--- config.mk ---
export PLATFORM = ihp-sg13g2
export DESIGN_NAME = pong_engine
export DESIGN_NICKNAME = d
export VERILOG_FILES = /design/src/rtl/pong_engine.sv
export SDC_FILE = /design/constraint.sdc
export NUM_CORES = 1
export LEC_CHECK = 0
export BUFFER_PORTS_ARGS = -buffer_cell sg13g2_buf_4
export CAP_MARGIN = 20
export CORE_MARGIN = 30
export CORE_UTILIZATION = 55
export DETAILED_ROUTE_END_ITERATION = 7
export PLACE_DENSITY = 0.74
export SYNTH_ARGS = -nofsm -noshare
export SYNTH_HDL_FRONTEND = slang
export SYNTH_SLANG_ARGS = --single-unit
--- constraint.sdc ---
create_clock -name clk -period 2.9 [get_ports clk]
set_clock_uncertainty 0.1 [all_clocks]
set_input_delay 0.29 -clock clk [delete_from_list [all_inputs] [get_ports clk]]
set_output_delay 0.29 -clock clk [all_outputs]
set_load 0.01 [all_outputs]
--- src/rtl/pong_engine.sv ---
// pong_engine: frame-rate game core for two-player pong.
//   Moves both paddles and the ball once per frame_tick, bounces the ball off
//   the top/bottom walls and the paddles, scores misses, and sequences
//   SERVE -> PLAY -> PAUSE -> (SERVE | OVER). All outputs are registered and
//   change one clock after the frame_tick cycle that caused them.
// Ports:
//   clk, rst_n                  clock, asynchronous active-low reset
//   i_frame_tick                one-cycle pulse per frame
//   i_p1_up/i_p1_dn/i_p1_srv    left player controls (level)
//   i_p2_up/i_p2_dn/i_p2_srv    right player controls (level)
//   o_p1_y, o_p2_y              paddle top edges
//   o_ball_x, o_ball_y          ball top-left corner
//   o_score1, o_score2          scores
//   o_state                     0 SERVE, 1 PLAY, 2 PAUSE, 3 OVER
//   o_point_evt                 one-cycle pulse when a point is scored
module pong_engine #(
    parameter int SCREEN_W     = 640,
    parameter int SCREEN_H     = 480,
    parameter int PAD_H        = 50,
    parameter int PAD_W        = 8,
    parameter int BALL_SZ      = 8,
    parameter int P1_X         = 40,
    parameter int P2_X         = 600,
    parameter int P_SPD        = 8,
    parameter int BX_SPD       = 8,
    parameter int BY_SPD       = 4,
    parameter int WIN_SCORE    = 9,
    parameter int PAUSE_FRAMES = 60
) (
    input  logic       clk,
    input  logic       rst_n,
    input  logic       i_frame_tick,
    input  logic       i_p1_up,
    input  logic       i_p1_dn,
    input  logic       i_p1_srv,
    input  logic       i_p2_up,
    input  logic       i_p2_dn,
    input  logic       i_p2_srv,
    output logic [8:0] o_p1_y,
    output logic [8:0] o_p2_y,
    output logic [9:0] o_ball_x,
    output logic [8:0] o_ball_y,
    output logic [3:0] o_score1,
    output logic [3:0] o_score2,
    output logic [1:0] o_state,
    output logic       o_point_evt
);
    localparam logic [1:0] ST_SERVE = 2'd0;
    localparam logic [1:0] ST_PLAY  = 2'd1;
    localparam logic [1:0] ST_PAUSE = 2'd2;
    localparam logic [1:0] ST_OVER  = 2'd3;

    localparam int PCW = $clog2(PAUSE_FRAMES + 1);

    // All position arithmetic is done in 11-bit signed so that steps past
    // either screen edge go negative/over-range and are clamped, never wrapped.
    localparam logic signed [10:0] PAD_MAX   = 11'(SCREEN_H - PAD_H);
    localparam logic signed [10:0] BALL_YMAX = 11'(SCREEN_H - BALL_SZ);
    localparam logic signed [10:0] BALL_XMAX = 11'(SCREEN_W - BALL_SZ);
    localparam logic signed [10:0] P_STEP    = 11'(P_SPD);
    localparam logic signed [10:0] BX_STEP   = 11'(BX_SPD);
    localparam logic signed [10:0] BY_STEP   = 11'(BY_SPD);
    localparam logic signed [10:0] L_X0      = 11'(P1_X);
    localparam logic signed [10:0] L_X1      = 11'(P1_X + PAD_W);
    localparam logic signed [10:0] R_X0      = 11'(P2_X);
    localparam logic signed [10:0] R_X1      = 11'(P2_X + PAD_W);
    localparam logic signed [10:0] BALL      = 11'(BALL_SZ);
    localparam logic signed [10:0] PADH      = 11'(PAD_H);
    localparam logic signed [10:0] HALF_B    = 11'(BALL_SZ / 2);
    localparam logic signed [10:0] HALF_P    = 11'(PAD_H / 2);
    localparam logic signed [10:0] ZERO      = 11'sd0;

    localparam logic [8:0] PAD_INIT   = 9'((SCREEN_H - PAD_H) / 2);
    localparam logic [8:0] SERVE_OFS  = 9'(PAD_H / 2 - BALL_SZ / 2);
    localparam logic [9:0] SERVE_X_L  = 10'(P1_X + PAD_W);
    localparam logic [9:0] SERVE_X_R  = 10'(P2_X - BALL_SZ);
    localparam logic [3:0] WIN        = 4'(WIN_SCORE);
    localparam logic [PCW-1:0] PAUSE_LAST = PCW'(PAUSE_FRAMES - 1);

    logic [8:0]     r_p1_y, r_p2_y, r_ball_y;
    logic [9:0]     r_ball_x;
    logic [3:0]     r_score1, r_score2;
    logic [1:0]     r_state;
    logic           r_point_evt, r_srv_left, r_dx_pos, r_dy_pos;
    logic [PCW-1:0] r_pause_cnt;

    logic [8:0]     w_p1_y_next, w_p2_y_next, w_ball_y_next;
    logic [9:0]     w_ball_x_next;
    logic [3:0]     w_score1_next, w_score2_next;
    logic [1:0]     w_state_next;
    logic           w_point_evt_next, w_srv_left_next, w_dx_pos_next, w_dy_pos_next;
    logic [PCW-1:0] w_pause_cnt_next;

    logic signed [10:0] w_nx, w_ny, w_ny_w, w_p1_top, w_p2_top;
    logic               w_dy_wall, w_hit_l, w_hit_r, w_ctr_above_l, w_ctr_above_r;

    function automatic logic [8:0] step_pad(input logic [8:0] y, input logic up, input logic dn);
        logic signed [10:0] t;
        t = $signed({2'b00, y});
        if (up && !dn)
            t = t - P_STEP;
        else if (dn && !up)
            t = t + P_STEP;
        if (t < ZERO)
            t = ZERO;
        else if (t > PAD_MAX)
            t = PAD_MAX;
        return t[8:0];
    endfunction

    // Ball physics for a PLAY tick; hit tests use the paddles as they were
    // before this tick's paddle movement.
    always_comb begin
        w_nx      = $signed({1'b0, r_ball_x}) + (r_dx_pos ? BX_STEP : -BX_STEP);
        w_ny      = $signed({2'b00, r_ball_y}) + (r_dy_pos ? BY_STEP : -BY_STEP);
        w_ny_w    = w_ny;
        w_dy_wall = r_dy_pos;
        if (w_ny < ZERO) begin
            w_ny_w    = ZERO;
            w_dy_wall = 1'b1;
        end else if (w_ny > BALL_YMAX) begin
            w_ny_w    = BALL_YMAX;
            w_dy_wall = 1'b0;
        end
        w_p1_top      = $signed({2'b00, r_p1_y});
        w_p2_top      = $signed({2'b00, r_p2_y});
        w_hit_l       = !r_dx_pos && (w_nx < L_X1) && (w_nx + BALL > L_X0)
                        && (w_ny_w < w_p1_top + PADH) && (w_ny_w + BALL > w_p1_top);
        w_hit_r       = r_dx_pos && (w_nx < R_X1) && (w_nx + BALL > R_X0)
                        && (w_ny_w < w_p2_top + PADH) && (w_ny_w + BALL > w_p2_top);
        w_ctr_above_l = (w_ny_w + HALF_B) < (w_p1_top + HALF_P);
        w_ctr_above_r = (w_ny_w + HALF_B) < (w_p2_top + HALF_P);
    end

    always_comb begin
        w_p1_y_next      = r_p1_y;
        w_p2_y_next      = r_p2_y;
        w_ball_x_next    = r_ball_x;
        w_ball_y_next    = r_ball_y;
        w_score1_next    = r_score1;
        w_score2_next    = r_score2;
        w_state_next     = r_state;
        w_point_evt_next = 1'b0;
        w_srv_left_next  = r_srv_left;
        w_dx_pos_next    = r_dx_pos;
        w_dy_pos_next    = r_dy_pos;
        w_pause_cnt_next = r_pause_cnt;

        if (i_frame_tick) begin
            if (r_state != ST_OVER) begin
                w_p1_y_next = step_pad(r_p1_y, i_p1_up, i_p1_dn);
                w_p2_y_next = step_pad(r_p2_y, i_p2_up, i_p2_dn);
            end

            case (r_state)
                ST_PLAY: begin
                    w_ball_y_next = w_ny_w[8:0];
                    w_dy_pos_next = w_dy_wall;
                    if (w_hit_l) begin
                        w_ball_x_next = SERVE_X_L;
                        w_dx_pos_next = 1'b1;
                        w_dy_pos_next = !w_ctr_above_l;
                    end else if (w_hit_r) begin
                        w_ball_x_next = SERVE_X_R;
                        w_dx_pos_next = 1'b0;
                        w_dy_pos_next = !w_ctr_above_r;
                    end else if (w_nx <= ZERO) begin
                        w_ball_x_next    = 10'd0;
                        w_score2_next    = r_score2 + 4'd1;
                        w_srv_left_next  = 1'b1;
                        w_point_evt_next = 1'b1;
                        w_state_next     = ST_PAUSE;
                        w_pause_cnt_next = '0;
                    end else if (w_nx >= BALL_XMAX) begin
                        w_ball_x_next    = BALL_XMAX[9:0];
                        w_score1_next    = r_score1 + 4'd1;
                        w_srv_left_next  = 1'b0;
                        w_point_evt_next = 1'b1;
                        w_state_next     = ST_PAUSE;
                        w_pause_cnt_next = '0;
                    end else begin
                        w_ball_x_next = w_nx[9:0];
                    end
                end
                ST_PAUSE: begin
                    if (r_pause_cnt == PAUSE_LAST) begin
                        // Scores cannot change while paused, so testing them
                        // here is the same as testing them on entry.
                        if (r_score1 == WIN || r_score2 == WIN)
                            w_state_next = ST_OVER;
                        else
                            w_state_next = ST_SERVE;
                    end else begin
                        w_pause_cnt_next = r_pause_cnt + PCW'(1);
                    end
                end
                ST_OVER: begin
                    if (i_p1_srv && i_p2_srv) begin
                        w_score1_next   = 4'd0;
                        w_score2_next   = 4'd0;
                        w_srv_left_next = 1'b0;
                        w_state_next    = ST_SERVE;
                    end
                end
                default: begin
                    if (r_srv_left ? i_p1_srv : i_p2_srv)
                        w_state_next = ST_PLAY;
                end
            endcase

            // Park the ball on the server's paddle on every SERVE tick and on
            // the tick that enters SERVE, so it is in place as soon as SERVE shows.
            if (r_state == ST_SERVE || w_state_next == ST_SERVE) begin
                w_ball_x_next = w_srv_left_next ? SERVE_X_L : SERVE_X_R;
                w_ball_y_next = (w_srv_left_next ? w_p1_y_next : w_p2_y_next) + SERVE_OFS;
                w_dx_pos_next = w_srv_left_next;
            end
        end
    end

    always_ff @(posedge clk or negedge rst_n) begin
        if (!rst_n) begin
            r_p1_y      <= PAD_INIT;
            r_p2_y      <= PAD_INIT;
            r_ball_x    <= SERVE_X_R;
            r_ball_y    <= PAD_INIT + SERVE_OFS;
            r_score1    <= 4'd0;
            r_score2    <= 4'd0;
            r_state     <= ST_SERVE;
            r_point_evt <= 1'b0;
            r_srv_left  <= 1'b0;
            r_dx_pos    <= 1'b0;
            r_dy_pos    <= 1'b1;
            r_pause_cnt <= '0;
        end else begin
            r_p1_y      <= w_p1_y_next;
            r_p2_y      <= w_p2_y_next;
            r_ball_x    <= w_ball_x_next;
            r_ball_y    <= w_ball_y_next;
            r_score1    <= w_score1_next;
            r_score2    <= w_score2_next;
            r_state     <= w_state_next;
            r_point_evt <= w_point_evt_next;
            r_srv_left  <= w_srv_left_next;
            r_dx_pos    <= w_dx_pos_next;
            r_dy_pos    <= w_dy_pos_next;
            r_pause_cnt <= w_pause_cnt_next;
        end
    end

    assign o_p1_y      = r_p1_y;
    assign o_p2_y      = r_p2_y;
    assign o_ball_x    = r_ball_x;
    assign o_ball_y    = r_ball_y;
    assign o_score1    = r_score1;
    assign o_score2    = r_score2;
    assign o_state     = r_state;
    assign o_point_evt = r_point_evt;
endmodule

--- ihp-sg13g2_excerpts/config.mk ---
# Some lines of ihp-sg13g2/config.mk
# The design's config.mk overrides what is set with ?=.
export DONT_USE_CELLS += \
sg13g2_lgcp_1 \
sg13g2_sighold \
sg13g2_slgcp_1 \
sg13g2_dfrbp_2
export IO_PLACER_V ?= Metal2
export IO_PLACER_H ?= Metal3
export MIN_ROUTING_LAYER    ?= Metal2
export MAX_ROUTING_LAYER    ?= Metal5
--- ihp-sg13g2_excerpts/tech.lef ---
# Some lines of ihp-sg13g2/lef/sg13g2_tech.lef
LAYER Metal2
  TYPE ROUTING ;
  DIRECTION VERTICAL ;
  PITCH 0.48 ;
  WIDTH 0.20 ;
END Metal2
LAYER Metal3
  TYPE ROUTING ;
  DIRECTION HORIZONTAL ;
  PITCH 0.42 ;
  WIDTH 0.20 ;
END Metal3
LAYER Metal4
  TYPE ROUTING ;
  DIRECTION VERTICAL ;
  PITCH 0.48 ;
  WIDTH 0.20 ;
END Metal4
LAYER Metal5
  TYPE ROUTING ;
  DIRECTION HORIZONTAL ;
  PITCH 0.42 ;
  WIDTH 0.20 ;
END Metal5
# Some lines of ihp-sg13g2/lef/sg13g2_stdcell.lef
SITE CoreSite
  CLASS CORE ;
  SIZE 0.48 BY 3.78 ;
END CoreSite
--- ihp-sg13g2_excerpts/setRC.tcl ---
# Some lines of ihp-sg13g2/setRC.tcl
# Resistance in kohm and capacitance in pF, per um of wire. Final timing uses extracted values instead.
set_layer_rc -layer Metal2 -resistance 2.53519E-03 -capacitance 1.69121E-04
set_layer_rc -layer Metal3 -resistance 1.54329E-03 -capacitance 1.82832E-04
set_layer_rc -layer Metal4 -resistance 6.31424E-04 -capacitance 1.66454E-04
set_layer_rc -layer Metal5 -resistance 6.84051E-04 -capacitance 8.57431E-05
set_wire_rc -signal -resistance 2.07259E-03 -capacitance 1.73072E-04
set_wire_rc -clock -resistance 2.48603E-03 -capacitance 1.44812E-04
--- ihp-sg13g2_excerpts/cells.lib ---
/* An excerpt, not the whole library; the values are those that the flow read. Cells: for some kinds
   of gate, the type with the most total area after synthesis of the first run. It also covers part
   of the worst setup path after layout of the first run. Delay tables are given for some arcs of
   that path. Everything else is left out. */
/* ihp-sg13g2/lib/sg13g2_stdcell_typ_1p20V_25C.lib */
library (sg13g2_stdcell_typ_1p20V_25C) {
  delay_model : table_lookup;
  capacitive_load_unit (1,pf);
  leakage_power_unit : "1pW";
  time_unit : "1ns";
  voltage_unit : "1V";
  nom_temperature : 25;
  nom_voltage : 1.2;
  operating_conditions (sg13g2_stdcell_typ_1p20V_25C) {
    process : 1;
    temperature : 25;
    voltage : 1.2;
  }
  lu_table_template (TIMING_DELAY_7x7ds1) {
    variable_1 : input_net_transition;
    variable_2 : total_output_net_capacitance;
  }
  cell (sg13g2_a21oi_1) {
    area : 9.072;
    cell_leakage_power : 114.477;
    pin (Y) {
      direction : "output";
      function : "!((A1*A2)+B1)";
    }
    pin (A1) {
      direction : "input";
      capacitance : 0.00301392;
    }
    pin (A2) {
      direction : "input";
      capacitance : 0.00304949;
    }
    pin (B1) {
      direction : "input";
      capacitance : 0.00287829;
    }
  }
  cell (sg13g2_dfrbpq_1) {
    area : 48.9888;
    cell_leakage_power : 510.516;
    pin (Q) {
      direction : "output";
      function : "IQ";
    }
    pin (CLK) {
      direction : "input";
      capacitance : 0.00276968;
    }
    pin (D) {
      direction : "input";
      capacitance : 0.00141962;
    }
    pin (RESET_B) {
      direction : "input";
      capacitance : 0.00508666;
    }
    ff (IQ,IQN) {
      clear : "RESET_B'";
      clocked_on : "CLK";
      next_state : "D";
    }
  }
  cell (sg13g2_nand2_1) {
    area : 7.2576;
    cell_leakage_power : 81.2456;
    pin (Y) {
      direction : "output";
      function : "!(A*B)";
    }
    pin (A) {
      direction : "input";
      capacitance : 0.00288593;
    }
    pin (B) {
      direction : "input";
      capacitance : 0.00297812;
    }
  }
  cell (sg13g2_nor3_1) {
    area : 9.072;
    pin (Y) {
      direction : "output";
      function : "!(A+B+C)";
      timing () {
        related_pin : "C";
        timing_sense : negative_unate;
        timing_type : combinational;
        cell_fall (TIMING_DELAY_7x7ds1) {
          index_1 ("0.0186, 0.0966, 0.174, 0.3294, 0.6408, 1.263, 2.5074");
          index_2 ("0.001, 0.0234, 0.039, 0.0648, 0.108, 0.18, 0.3");
          values ( \
            "0.0238641, 0.073307, 0.106512, 0.161756, 0.253213, 0.406276, 0.661392", \
            "0.0474234, 0.119443, 0.155677, 0.211543, 0.303687, 0.456569, 0.71159", \
            "0.0598103, 0.153787, 0.196343, 0.257812, 0.352501, 0.50582, 0.760773", \
            "0.0751983, 0.2049, 0.259877, 0.334762, 0.441658, 0.601925, 0.857949", \
            "0.0941247, 0.279164, 0.354322, 0.453758, 0.587643, 0.774778, 1.05012", \
            "0.113784, 0.379457, 0.488376, 0.625412, 0.808695, 1.04882, 1.38001", \
            "0.127289, 0.50184, 0.662337, 0.86494, 1.12072, 1.45502, 1.88945" \
          );
        }
      }
    }
    pin (A) {
      direction : "input";
      capacitance : 0.00301098;
    }
    pin (B) {
      direction : "input";
      capacitance : 0.00302226;
    }
    pin (C) {
      direction : "input";
      capacitance : 0.00289876;
    }
  }
  cell (sg13g2_o21ai_1) {
    area : 9.072;
    cell_leakage_power : 126.64;
    pin (Y) {
      direction : "output";
      function : "!((A1+A2)*B1)";
      timing () {
        related_pin : "A1";
        timing_sense : negative_unate;
        timing_type : combinational;
        cell_rise (TIMING_DELAY_7x7ds1) {
          index_1 ("0.0186, 0.0966, 0.174, 0.3294, 0.6408, 1.263, 2.5074");
          index_2 ("0.001, 0.0234, 0.039, 0.0648, 0.108, 0.18, 0.3");
          values ( \
            "0.0668415, 0.223627, 0.330984, 0.508018, 0.804765, 1.29807, 2.12143", \
            "0.0953483, 0.256032, 0.363672, 0.540956, 0.837477, 1.33134, 2.15476", \
            "0.113884, 0.283765, 0.391799, 0.569293, 0.86581, 1.36012, 2.18272", \
            "0.14018, 0.334521, 0.447091, 0.626565, 0.923634, 1.41808, 2.24234", \
            "0.177062, 0.419033, 0.545726, 0.737104, 1.04045, 1.5361, 2.35958", \
            "0.230108, 0.545586, 0.69841, 0.92049, 1.25197, 1.76604, 2.59242", \
            "0.311662, 0.729801, 0.929623, 1.20332, 1.59581, 2.17108, 3.04503" \
          );
        }
      }
    }
    pin (A1) {
      direction : "input";
      capacitance : 0.00337155;
    }
    pin (A2) {
      direction : "input";
      capacitance : 0.0033406;
    }
    pin (B1) {
      direction : "input";
      capacitance : 0.00320963;
    }
  }
}
# --- Word-level counts from Yosys, hierarchy flattened ---
# Cells that the tools add are included.
classes:
  n_mux: 78
  eq_ne: 15
  n_reduce_logical: 35
  magnitude_cmp: 18
  n_addsub: 17
ops:
  columns: ["op", "n"]
  rows:
  - ["$mux W11", 10]
  - ["$mux W9", 11]
  - ["$mux W10", 9]
  - ["$lt A11 B11 Y1", 4]
  - ["$gt A11 B10 Y1 const B", 3]
  - ["$lt A11 B1 Y1 const B", 3]
  - ["$mux W4", 8]
  - ["$mux W6", 5]
  - ["$add A11 B5 Y11 const B", 2]
  - ["$gt A11 B10 Y1", 2]
  - ["$mux W1", 21]
  - ["$add A9 B4 Y10 const B", 2]
  - ["$add A9 B5 Y10 const B", 2]
  - ["$add A9 B6 Y10 const B", 2]
  - ["$sub A9 B4 Y10 const B", 2]
  - ["$mux W2", 9]
  - ["$ne A2 B2 Y1 const B", 8]
  - ["$pmux W4 S2", 2]
  - ["$logic_and A1 B1 Y1", 13]
  - ["$pmux W6 S2", 1]
  - ["$reduce_and A6 Y1", 2]
  - ["$add A10 B11 Y11", 1]
  - ["$add A11 B11 Y11", 1]
  - ["$add A11 B4 Y11 const B", 1]
  - ["other kinds (25)", 39]
totals:
  out_inout_bits: 48
  regBits: 57
  inputBits: 9
  elab_cells: 175

# --- Logic depth before layout (Yosys ltp) ---
# Gate-level depths: netlist of the first run.
logic_depth:
  word_depth: 16
  ltp_mapped: 17
  depth_no_buf: 12

# --- Least setup slack after synthesis of the first run ---
# Ideal clock, no wire load.
synth_timing:
  kind: "register -> register"
  start: "register r_dy_pos"
  end: "register r_dy_pos"
  arrival_ps: 2045
  setup_slack_ps: 617
  n_path_buf: 4
  setup_ps: 138
  path_stages_with_launch: 17
  period_less_slack_ps: 2283
  required_ps: 2662
  cell_sequence: "dfrbpq_1 buf_16 xor2_1 nand4_1 and3_1 a221oi_1 buf_4 and2_1 buf_8 o21ai_1 buf_4 a221oi_1 o21ai_1 a221oi_1 or4_1 a21oi_1 a221oi_1"
synth_via:
  elab_chain_cells: 10
  elab_cells_between_ends: 25
  classes_between: "add/sub: 3; order compare: 8; mux: 6; reduce/logical: 8"
synth_rtl:
  columns: ["element", "line_no", "text"]
  rows:
  - ["from (decl)", "84", "logic r_point_evt, r_srv_left, r_dx_pos, r_dy_pos;"]
  - ["from (signal assigned)", "246", "r_dy_pos <= w_dy_pos_next;"]
  - ["$mux W11 (*)", "115", "w_ny = $signed({2'b00, r_ball_y}) + (r_dy_pos ? BY_STEP : -BY_STEP);"]
  - ["$add A10 B11 Y11 (*)", "115", null]
  - ["$gt A11 B10 Y1", "121", "end else if (w_ny > BALL_YMAX) begin"]
  - ["$mux W11", "121", null]
  - ["$mux W11", "118", "if (w_ny < ZERO) begin"]
  - ["$add A11 B5 Y11 (tied with other cells)", "128, 130", null]
  - ["$gt A11 B10 Y1 (tied with other cells)", "128", "&& (w_ny_w < w_p1_top + PADH) && (w_ny_w + BALL > w_p1_top);"]
  - ["$logic_and A1 B1 Y1 (tied with other cells)", "128", null]
  - ["$reduce_bool A4 Y1 (no source line) or $mux W1 (tied branches)", null, null]
  - ["$reduce_and A3 Y1 (no source line) or $mux W1 (tied branches)", null, null]
# Mark *: on every way between the ends. The rest lies on a longest branch, timed or not.
# A chain may end at the register's enable or synchronous reset.

# --- Worst setup path after layout of the first run ---
layout_timing:
  start: "register r_ball_y[3], in the netlist o_ball_y[3]"
  end: "register r_dy_pos"
layout_via:
  elab_chain_cells: 9
  elab_cells_between_ends: 24
  classes_between: "add/sub: 3; order compare: 8; mux: 5; reduce/logical: 8"
layout_rtl:
  columns: ["element", "line_no", "text"]
  rows:
  - ["from (decl)", "80", "logic [8:0] r_p1_y, r_p2_y, r_ball_y;"]
  - ["from (signal assigned)", "226", "r_ball_y <= PAD_INIT + SERVE_OFS;"]
  - ["from (signal assigned)", "239", "r_ball_y <= w_ball_y_next;"]
  - ["$add A10 B11 Y11 (*)", "115", null]
  - ["$gt A11 B10 Y1", "121", null]
  - ["$mux W11", "121", null]
  - ["$mux W11", "118", null]
  - ["$add A11 B5 Y11 (tied with other cells)", "128, 130", null]
  - ["$gt A11 B10 Y1 (tied with other cells)", "128", null]
  - ["$logic_and A1 B1 Y1 (tied with other cells)", "128", null]
  - ["$reduce_bool A4 Y1 (no source line) or $mux W1 (tied branches)", null, null]
  - ["$reduce_and A3 Y1 (no source line) or $mux W1 (tied branches)", null, null]
# Marked as above.

# --- Use of the excerpt's cells after synthesis of the first run ---
synth_cells_by_type:
  columns: ["cell", "n", "area_um2"]
  rows:
  - ["dfrbpq_1", 54, 2645.4]
  - ["o21ai_1", 144, 1306.4]
  - ["a21oi_1", 94, 852.8]
  - ["nand2_1", 112, 812.9]
  - ["nor3_1", 35, 317.5]
  - ["other types (35)", 626, 6537.7]
  - ["total", 1065, 12472.6]

# --- Worst setup path after layout of the first run, arc by arc ---
# Loads are pin plus wire capacitance. Wire resistance can move a delay away from a plain table lookup.
layout_launch:
  kind: "register -> register"
  launch_clock_arrival_ns: 0.1772
layout_path_arcs:
  columns: ["cell", "arc", "edge_in_out", "wire_delay_in_ns", "input_transition_ns", "fanout", "output_load_pF", "arc_delay_ns", "out_arrival_ns"]
  rows:
  - ["dfrbpq_1", "CLK -> Q", "rise -> rise", 0.0000, 0.0302, 8, 0.0387, 0.2692, 0.4464]
  - ["nand3_1", "A -> Y", "rise -> fall", 0.0005, 0.1618, 5, 0.0281, 0.2753, 0.7222]
  - ["o21ai_1", "A1 -> Y", "fall -> rise", 0.0004, 0.2555, 3, 0.0152, 0.2436, 0.9662]
  - ["mux2_1", "A1 -> X", "rise -> rise", 0.0002, 0.1975, 6, 0.0281, 0.2248, 1.1912]
  - ["nand2_1", "A -> Y", "rise -> fall", 0.0002, 0.1247, 4, 0.0243, 0.1820, 1.3734]
  - ["buf_1", "A -> X", "fall -> fall", 0.0002, 0.1548, 8, 0.0414, 0.1982, 1.5718]
  - ["xnor2_1", "A -> Y", "fall -> fall", 0.0004, 0.1337, 6, 0.0356, 0.2647, 1.8370]
  - ["a21oi_2", "B1 -> Y", "fall -> rise", 0.0012, 0.2261, 1, 0.0051, 0.1041, 1.9423]
  - ["o21ai_1", "A2 -> Y", "rise -> fall", 0.0000, 0.0788, 1, 0.0056, 0.0787, 2.0211]
  - ["a221oi_1", "B1 -> Y", "fall -> rise", 0.0001, 0.0549, 3, 0.0148, 0.2321, 2.2532]
  - ["nor3_1", "C -> Y", "rise -> fall", 0.0003, 0.2428, 1, 0.0068, 0.0950, 2.3484]
  - ["nor4_2", "A -> Y", "fall -> rise", 0.0001, 0.0672, 1, 0.0113, 0.1891, 2.5375]
  - ["a221oi_1", "B1 -> Y", "rise -> fall", 0.0002, 0.1601, 1, 0.0021, 0.0996, 2.6374]
layout_capture:
  arrival_ns: 2.6374
  required_ns: 2.8465
  setup_slack_ns: 0.2091

==> results.md, run 1 <==
* Status: finished clean
* Hpwl dp at 24900 um
* Yosys warnings at 1
* Yosys cell types at 40
* Clock power frac at 6.7%
* # Taps at 0
* Max-fanout violation count at 0
* Setup Crit Path Kind: flip-flop to flip-flop
* First-pass GRT wire length at 47100 um
* Worst path arrival time at 2640 ps
* Total negative slack at 0 ps
* Register area share after synthesis at 21.2%
* Initial antenna violation count at 0
* Sequential power share at 25.6%
* Metal3 usage in global routing at 15.0%
* CTS H-tree depth at 3
* Max Freq at 372 MHz
* Nets at 1141
* Post-route ant nets at 0
* Final hold viol count at 0
* Sw Share at 48.6%
* Comb power frac at 67.7%
* Final count of pins violating max slew at 0
* Hold-fix buffers, CTS at 0
* Via density at 7.00
* Busiest grt layer: Metal2
* TritonCTS clock tree: built
* Worst path required time at 2850 ps
* Cell chosen for the clock root: buf_8
* Worst slew margin at 77.8%
* Total length of routed wires at 30500 um
* Area growth, synth to finish at 4.64%
* Setup repair after global routing missed its margin: no
* CTS max path bufs at 2
* GPL Wtd Cong at 0.527
* Core area at 22100 um^2
* Post-DR wirelength/cell at 26.9 um
* Metal2 usage at 21.0%
* Power Density at 477 nW/um^2
* Placed Area at 12800 um^2
* VDD IR max at 0.0133 V
* Largest net degree at the start of global routing at 9
* Share of post-route cells with drive strength above 1 at 7.69%
* Worst Max-Slew Pin Slew at 556 ps
* Metal4 Usage GRT at 0.0195%
* Min-Delay Path Class: flip-flop to flip-flop
* Diode count at 0
* Synthesized instance count at 1065
* Final Instance Area at 13100 um^2
* Vias in the first global route at 7432
* Drt pass-1 iters at 4
* Crit. End Element: flip-flop
* Die width at 211 um
* P_sw at 3.03 mW
* Clock Latency Late Sink at 180 ps
* Die height at 211 um
* DRC violations left at 0
* Port bufs at 53
* CP Launch Type: flip-flop
* Fin util at 58.9%
* Clock-pin slew of the registers on the worst-case setup and hold paths at 30 ps
* Die ar. at 44400 um^2
* Synth Flop Type: dfrbpq_1
* Synth Register Bits at 54
* Mapped Avg Cell Area at 11.7 um^2
* Total GRT Usage at 8.86%
* Fillers at 1309
* Int Pwr at 3.20 mW
* Ports at 57
* CTS sink count at 54
* Period utilization at 92.8%
* Pleak at 620 nW
* Total number of vias at 7920
* Total power at 6.22 mW
* Max Cap Viol at 0
* Final setup fails at 0
* CTS buffer count at 9
* Starting density of the core at 56.3%
* Cell Area, Synth at 12500 um^2
* Tmin final at 2690 ps
* # rows at 39
* Max Fanout on Critical Path at 8
* DR iter-0 viols at 643
* GRT Residual Overflow at 0
## layout by cell type, fill, tap and decap left out, types with 3 or more instances in the layout
master,synthesis,layout
buf_4,7,53
buf_2,21,5
xor2_1,7,7
nand3_1,39,39
and2_1,28,28
a21o_1,36,36
nand2b_1,19,19
a22oi_1,37,37
a21oi_1,94,94
nand2_2,3,3
or2_1,17,17
nor2_1,100,100
nand4_1,15,15
tielo,1,3
a221oi_1,29,29
buf_8,15,9
a21oi_2,5,5
or4_1,6,6
mux2_1,16,16
inv_1,56,58
xnor2_1,30,30
nor2b_1,21,20
nor3_1,35,35
nand2_1,112,112
and4_1,7,7
nand3b_1,7,7
nor4_1,10,10
or3_1,9,9
and3_1,11,11
nor2_2,3,3
buf_1,60,102
o21ai_1,144,144
dfrbpq_1,54,54
## flip-flops by register name, indices dropped and copies added, names as in the netlist, 2 cells and up
| name | cells |
|---|---|
| o_ball_y | 9 |
| o_p1_y | 9 |
| o_p2_y | 9 |
| o_ball_x | 7 |
| r_pause_cnt | 6 |
| o_score1 | 4 |
| o_score2 | 4 |
| o_state | 2 |
## path summary, 6_finish.rpt
check	end	startpoint	slack, ps	depth (start not counted)
hold / removal	r_pause_cnt[5]	r_pause_cnt[5]	200	1
min in group asynchronous	o_score2[0]	rst_n	220	1
max in group asynchronous	r_dy_pos	rst_n	1700	4
hold reg to reg	r_pause_cnt[5]	r_pause_cnt[5]	200	1
setup reg to reg	r_dy_pos	o_ball_y[3]	210	12
setup / recovery	r_dy_pos	o_ball_y[3]	210	12
## cells by family (layout without fill, tap and decap cells)
| family | Yosys count | in the layout | share of synthesized area [%] |
|---|---|---|---|
| AO/OA/AOI/OAI | 345 | 345 | 28.2 |
| XOR/XNOR | 37 | 37 | 4.31 |
| buffers and inverters | 164 | 229 | 12.3 |
| flip-flops | 54 | 54 | 21.2 |
| multiplexers | 17 | 17 | 2.49 |
| other | 1 | 3 | 0.0582 |
| AND/OR/NAND/NOR | 447 | 447 | 31.5 |
## cells in the mapped netlist, types with 2 or more instances
master    instances  area [um^2]
buf_2            21          191
and3_1           11          140
and2_1           28          254
o21ai_1         144         1310
a21o_1           36          457
nand2_1         112          813
a221oi_1         29          421
nor2_1          100          726
a21oi_2           5         72.6
or2_1            17          154
nand2_2           3         32.7
and4_1            7          102
dfrbpq_1         54         2650
buf_1            60          435
xor2_1            7          102
a22oi_1          37          401
nor2_2            3         32.7
or4_1             6         87.1
inv_1            56          305
mux2_1           16          290
buf_8            15          354
buf_4             7          102
buf_16            3          136
a21oi_1          94          853
nand3_1          39          354
nor2b_1          21          191
or2_2             2         21.8
nor3_1           35          318
inv_2             2         14.5
nor4_1           10          109
nand3b_1          7         88.9
xnor2_1          30          435
or3_1             9          114
nand4_1          15          163
nand2b_1         19          172
## routing by layer
layer | vias to the layer above | wire length [um]
Metal1 | 3879 | -
Metal2 | 3692 | 14300
Metal3 | 343 | 14300
Metal4 | 6 | 1890
Metal5 | - | 36
## final cells by class
class                           count  area [um^2]  share of cell area [%]
Inverter                           58          319                    2.45
Tie cell                            3         21.8                   0.167
Clock buffer                        9          212                    1.63
Clock inverter                      2         10.9                  0.0834
Sequential cell                    54         2650                    20.3
Timing Repair Buffer              160         1550                    11.9
Multi-Input combinational cell    846         8290                    63.5
## critical path: stages, from the launching register on
cell	delay, ps
dfrbpq_1	270
nand3_1	280
o21ai_1	240
mux2_1	220
nand2_1	180
buf_1	200
xnor2_1	260
a21oi_2	100
o21ai_1	80
a221oi_1	230
nor3_1	90
nor4_2	190
a221oi_1	100
## what timing repair did
item / CTS / global route
setup buffers: 0 / 6
gates resized for setup: 0 / 1
setup endpoints to repair: 0 / 2
## power by group through the flow
stage	Clock (mW)	Combinational (mW)	Sequential [mW]
global placement	0	4.05	1.59
CTS	0.425	4.10	1.59
detailed placement	0	4.08	1.60
finish	0.418	4.21	1.59
global route	0.451	4.60	1.62
floorplan	0	3.27	1.47
## through the flow
step / worst slack (ps) / hold WS (ps) / instances
6_report: 209 / 199 / 1132
5_1_grt: 7.07 / 206 / 1132
4_1_cts: 176 / 204 / 1126
3_5_place_dp: 198 / 194 / 1115
3_3_place_gp: 231 / 184 / 1115
2_1_floorplan: 617 / 172 / 1067
Power figures use the tool's default switching activity.
==> run 2, diff against run 1 <==
==> constraint.sdc (replaced) <==
create_clock -name clk -period 2.6 [get_ports clk]
set_clock_uncertainty 0.1 [all_clocks]
set_input_delay 0.26 -clock clk [delete_from_list [all_inputs] [get_ports clk]]
set_output_delay 0.26 -clock clk [all_outputs]
set_load 0.01 [all_outputs]
==> results.md, run 2 (synthesis results as in run 1) <==
* Status: finished clean
* Vias in the first global route at 7589
* GRT Residual Overflow at 0
* Via density at 6.88
* CP Capture Point: r_dy_pos
* Setup Crit Path Kind: flip-flop to flip-flop
* FF-to-FF path depth at 17
* CTS sink count at 54
* Drt pass-1 iters at 4
* Core area at 22100 um^2
* Worst setup startpoint: o_ball_y[3]
* DR iter-0 viols at 548
* Worst Max-Slew Pin Slew at 434 ps
* Placed Area at 12900 um^2
* Reg-to-Reg Start: o_ball_y[3]
* Tmin final at 2540 ps
* Initial antenna violation count at 0
* Die width at 211 um
* Post-DR wirelength/cell at 26.7 um
* Total number of vias at 8021
* Hpwl dp at 25200 um
* Total power at 7.13 mW
* Nets at 1175
* Crit-path slowest cell: a221oi_1
* Pleak at 595 nW
* Ports at 57
* Most common cell after layout, fill and taps aside: o21ai_1
* Metal3 usage in global routing at 15.4%
* Power Density at 534 nW/um^2
* Metal2 usage at 21.0%
* Port bufs at 53
* TritonCTS clock tree: built
* Worst setup slack after layout at 63.5 ps
* Worst path cell trace: buf_8 -> buf_1 -> and2_1 -> a22oi_1 -> xnor2_1 -> a221oi_1 -> buf_1 -> and2_1 -> o21ai_1 -> buf_1 -> buf_1 -> nor3_1 -> o21ai_1 -> and4_1 -> nor3_1 -> nor4_2 -> a221oi_1
* Clock-pin slew of the registers on the worst-case setup and hold paths at 30 ps
* GPL Wtd Cong at 0.533
* # rows at 39
* Worst path arrival time at 2490 ps
* VDD IR max at 0.0145 V
* CTS buffer count at 9
* Cell chosen for the clock root: buf_8
* Starting density of the core at 56.3%
* First-pass GRT wire length at 47800 um
* Final Instance Area at 13400 um^2
* Setup repair after global routing missed its margin: yes
* Die height at 211 um
* Crit. End Element: flip-flop
* Max Cap Viol at 0
* Period utilization at 97.6%
* Min-Delay Path Class: input port to asynchronous set/reset pin
* Delay-heaviest family, CP: simple AND/OR/NAND/NOR gates
* Final count of pins violating max slew at 0
* RR Endpoint: r_dy_pos
* Worst path required time at 2550 ps
* Die ar. at 44400 um^2
* Clock Latency Late Sink at 190 ps
* Crit path largest cell delay at 250 ps
* Reg2Reg Setup Slack at 60 ps
* Total GRT Usage at 8.99%
* Post-route ant nets at 0
* Worst slew margin at 82.7%
* Most frequent cells in the layout: 144 x o21ai_1, 128 x buf_1, 112 x nand2_1
* Metal4 Usage GRT at 0.156%
* CP Launch Type: flip-flop
* Area growth, synth to finish at 7.08%
* Final hold viol count at 0
* Max-fanout violation count at 0
* Max Fanout on Critical Path at 8
* CP Buf/Inv Count at 5
* Busiest grt layer: Metal2
* Worst slack, placed at -0.978 ps
* Largest net degree at the start of global routing at 9
* Critical path depth at 17
* CTS H-tree depth at 3
* Share of post-route cells with drive strength above 1 at 8.66%
* # Taps at 0
* Cell mode on critical path: buf_1
* Final setup fails at 0
* CTS max path bufs at 2
* DRC violations left at 0
* Diode count at 0
* Max Freq at 394 MHz
* Total length of routed wires at 31100 um
-- run 2: cell types whose count changed in the layout (fill, tap and decap cells not counted), moves of 2 or more --
cell / before / now
dfrbpq_2: 0 / 3
buf_1: 102 / 128
buf_4: 53 / 55
dfrbpq_1: 54 / 51
buf_2: 5 / 10
-- run 2: area by class of cell --
type,instances,area (um^2)
clock buffer,9,212
clock inverter,2,10.9
fill,1332,8790
inverter,58,319
multi-input combinational,846,8300
sequential,54,2650
tie,3,21.8
timing repair buffer,194,1840
-- run 2: power by group --
| part | switching [mW] | internal, mW |
|---|---|---|
| sequential | 0.262 | 1.52 |
| combinational | 2.98 | 1.90 |
| clock | 0.214 | 0.257 |
-- run 2: worst min path at each step --
stage / from / end / slack [ps] / depth (start not counted)
6_report: rst_n / r_pause_cnt[0] / 170 / 1
4_1_cts: rst_n / r_pause_cnt[0] / 160 / 1
3_5_place_dp: r_pause_cnt[5] / r_pause_cnt[5] / 190 / 1
3_3_place_gp: r_pause_cnt[5] / r_pause_cnt[5] / 190 / 1
5_1_grt: rst_n / r_pause_cnt[1] / 140 / 1
2_1_floorplan: r_pause_cnt[5] / r_pause_cnt[5] / 170 / 1
-- run 2: through the flow --
step | instances | setup TNS, ps | util (%) | hold slack, ps
global route | 1166 | -75.7 | 60.3 | 143
CTS | 1147 | 0 | 59.5 | 156
detailed placement | 1135 | -0.978 | 58.5 | 189
finish | 1166 | 0 | 60.3 | 173
floorplan | 1067 | 0 | - | 172
global placement | 1135 | 0 | 58.5 | 186
-- run 2: routing by layer --
layer | share of wire (%) | wire (um)
Metal2 | 47 | 14500
Metal4 | 6.1 | 1900
Metal3 | 47 | 14700
Metal5 | 0 | 0
-- run 2: timing repair --
action,in CTS,in global routing
setup endpoints to repair,1,14
hold buffers,0,0
resized for setup,0,11
setup buffers,1,19
pin swaps,2,17
==> run 3, diff against run 2 <==
--- a/config.mk
+++ b/config.mk
@@ -5,12 +5,14 @@
 export SDC_FILE = /design/constraint.sdc
 export NUM_CORES = 1
 export LEC_CHECK = 0
+export ABC_AREA = 1
 export BUFFER_PORTS_ARGS = -buffer_cell sg13g2_buf_4
 export CAP_MARGIN = 20
 export CORE_MARGIN = 30
 export CORE_UTILIZATION = 55
 export DETAILED_ROUTE_END_ITERATION = 7
-export PLACE_DENSITY = 0.74
+export PLACE_DENSITY = 0.75
+export SKIP_LAST_GASP = 1
 export SYNTH_ARGS = -nofsm -noshare
 export SYNTH_HDL_FRONTEND = slang
 export SYNTH_SLANG_ARGS = --single-unit
==> results.md, run 3 <==
* Status: finished with violations
* Failing checks: negative setup slack
* Tmin final at 2710 ps
* Main combinational cell family by area after synthesis: simple AND/OR/NAND/NOR gates
* CTS max path bufs at 2
* Max Fanout on Critical Path at 7
* Delay-heaviest family, CP: simple AND/OR/NAND/NOR gates
* Die width at 194 um
* Die height at 194 um
* Worst path cell trace: xnor2_1 -> nand3_1 -> nand2_2 -> nand3_1 -> nand3_1 -> nand3_1 -> nand2_2 -> buf_2 -> nand2_2 -> buf_1 -> a22oi_1 -> nand2_1 -> nand2_1 -> nand2_1 -> nand2_1 -> nand2_1 -> nand2_1 -> a21oi_2 -> nand2_2 -> nand2_2 -> nand2_2 -> nand3_1 -> nand2_1 -> nand2_1
* Most frequent cells in the layout: 176 x nand2_1, 121 x inv_1, 117 x nor2_1
* Worst Max-Slew Pin Slew at 333 ps
* Die ar. at 37600 um^2
* Core area at 17700 um^2
* Total length of routed wires at 24800 um
* DRT Metal2 WL at 12500 um
* Worst path required time at 2620 ps
* Port bufs at 53
* RR Endpoint: o_score2[0]
* First-pass GRT wire length at 37500 um
* Post-DR wirelength/cell at 23.4 um
* CP Launch Type: flip-flop
* Final count of pins violating max slew at 0
* Fillers at 998
* Share of post-route cells with drive strength above 1 at 15.1%
* TritonCTS clock tree: built
* CTS H-tree depth at 3
* Setup repair after global routing missed its margin: yes
* Reg2Reg Setup Slack at -110 ps
* XOR/XNOR Fraction of Synth Area at 7.36%
* Largest net degree at the start of global routing at 9
* Starting density of the core at 55.8%
* Synth Register Bits at 54
* DRC violations left at 0
* FF-to-FF path depth at 24
* Crit. End Element: flip-flop
* Post-synth top cells: 208 x nand2_1, 126 x nor2_1, 123 x inv_1
* Cell Area, Synth at 9860 um^2
* GPL Wtd Cong at 0.503
* Final setup fails at 11
* Nets at 1069
* Simple-gate portion of the synthesized area at 38.1%
* Post-synthesis mux area share at 0%
* Crit-path slowest cell: dfrbpq_2
* Max Freq at 369 MHz
* Share of the synthesized area in the top cell type at 26.8%
* Period utilization at 104%
* Diode count at 0
* Final hold viol count at 0
* Max Cap Viol at 0
* Crit path largest cell delay at 250 ps
* Via density at 6.01
* Hold-fix buffers, CTS at 0
* Fin util at 65.5%
* Cell chosen for the clock root: buf_4
* DR iter-0 viols at 479
* Metal4 WL post-DR at 1480 um
* Clock Latency Late Sink at 260 ps
* CTS buffer count at 9
* # Taps at 0
* Post-route ant nets at 0
* Setup Crit Path Kind: flip-flop to flip-flop
* Total number of vias at 6366
* Initial antenna violation count at 0
* # rows at 35
* Synthesized instance count at 912
* Total GRT Usage at 8.53%
* Mapped Avg Cell Area at 10.8 um^2
* Area contributors post-synth: dfrbpq_1 27%, nand2_1 15%, nor2_1 9.3%
* Worst slew margin at 86.7%
* Yosys warnings at 1
* CTS sink count at 54
* Reg-to-Reg Start: r_dy_pos
* Cell mode on critical path: nand2_1
* CP Buf/Inv Count at 2
* Vias in the first global route at 6056
* Clock-pin slew of the registers on the worst-case setup and hold paths at 80 ps
* Worst setup slack after layout at -109 ps
* Most common cell after layout, fill and taps aside: nand2_1
* Drt pass-1 iters at 5
* Cell accounting for the most synthesized area: dfrbpq_1
* Yosys cell types at 31
* Min-Delay Path Class: input port to asynchronous set/reset pin
* Synth Flop Type: dfrbpq_1
* Area growth, synth to finish at 17.4%
* GRT Residual Overflow at 0
* Count leader, synth: nand2_1
* Metal3 WL at 10700 um
* Worst path arrival time at 2730 ps
* Register area share after synthesis at 26.8%
* Hpwl dp at 19600 um
* Ports at 57
* Compound-Gate Fraction of Synth Area at 17.1%
* Max-fanout violation count at 0
[run 3: worst max path at each step]
stage,endpoint,from,cells past startpoint,slack [ps]
finish,o_score2[0],r_dy_pos,24,-110
global route,o_score2[0],r_dy_pos,26,-240
CTS,o_ball_y[8],r_dx_pos,26,10
detailed placement,o_score2[3],r_dy_pos,28,-90
global placement,o_score2[3],r_dy_pos,26,70
floorplan,o_score2[0],r_dy_pos,25,240
[run 3: final cells by class]
cell class / instances / area [um^2] / area share (%)
clock buffers: 9 / 131 / 1.13
clock inverters: 2 / 10.9 / 0.0941
inverters: 127 / 713 / 6.16
multi-input cells: 696 / 6350 / 54.8
flip-flops and latches: 54 / 2650 / 22.9
tie cells: 3 / 21.8 / 0.188
repair buffers: 169 / 1700 / 14.7
[run 3: metrics by stage]
stage	setup WS, ps	cells	setup TNS, ps	hold slack, ps	instance area [um^2]
detailed placement	-85.2	1012	-579	196	10900
finish	-109	1060	-832	123	11600
global route	-242	1060	-2530	95.2	11600
floorplan	240	914	0	171	9870
CTS	11.1	1028	0	114	11100
global placement	70.0	1012	0	191	10900
[run 3: timing repair]
item	CTS	global route
setup endpoints to repair	11	24
endpoints found under the hold margin	0	0
resized for setup	4	64
pin swaps	2	22
setup buffers	5	32
[run 3: per-layer routing]
layer | share of wire, % | GRT usage [%]
Metal2 | 50 | 20.8
Metal3 | 43 | 13.7
Metal4 | 6.0 | 0.349
Metal5 | 0.52 | 0.123
[run 3: logic make-up (layout without fill, tap and decap cells)]
| logic type | count (synthesis) | in the layout |
|---|---|---|
| xor gates and xnor gates | 50 | 50 |
| buffers and inverters | 161 | 307 |
| DFF | 54 | 54 |
| AOI/OAI and AO/OA | 176 | 176 |
| and+or+nand+nor | 470 | 470 |
| other | 1 | 3 |
Power of run 3 is left out: the tool's default activity adds up to more than one toggle a clock period on the data nets, which glitch-free logic cannot reach.
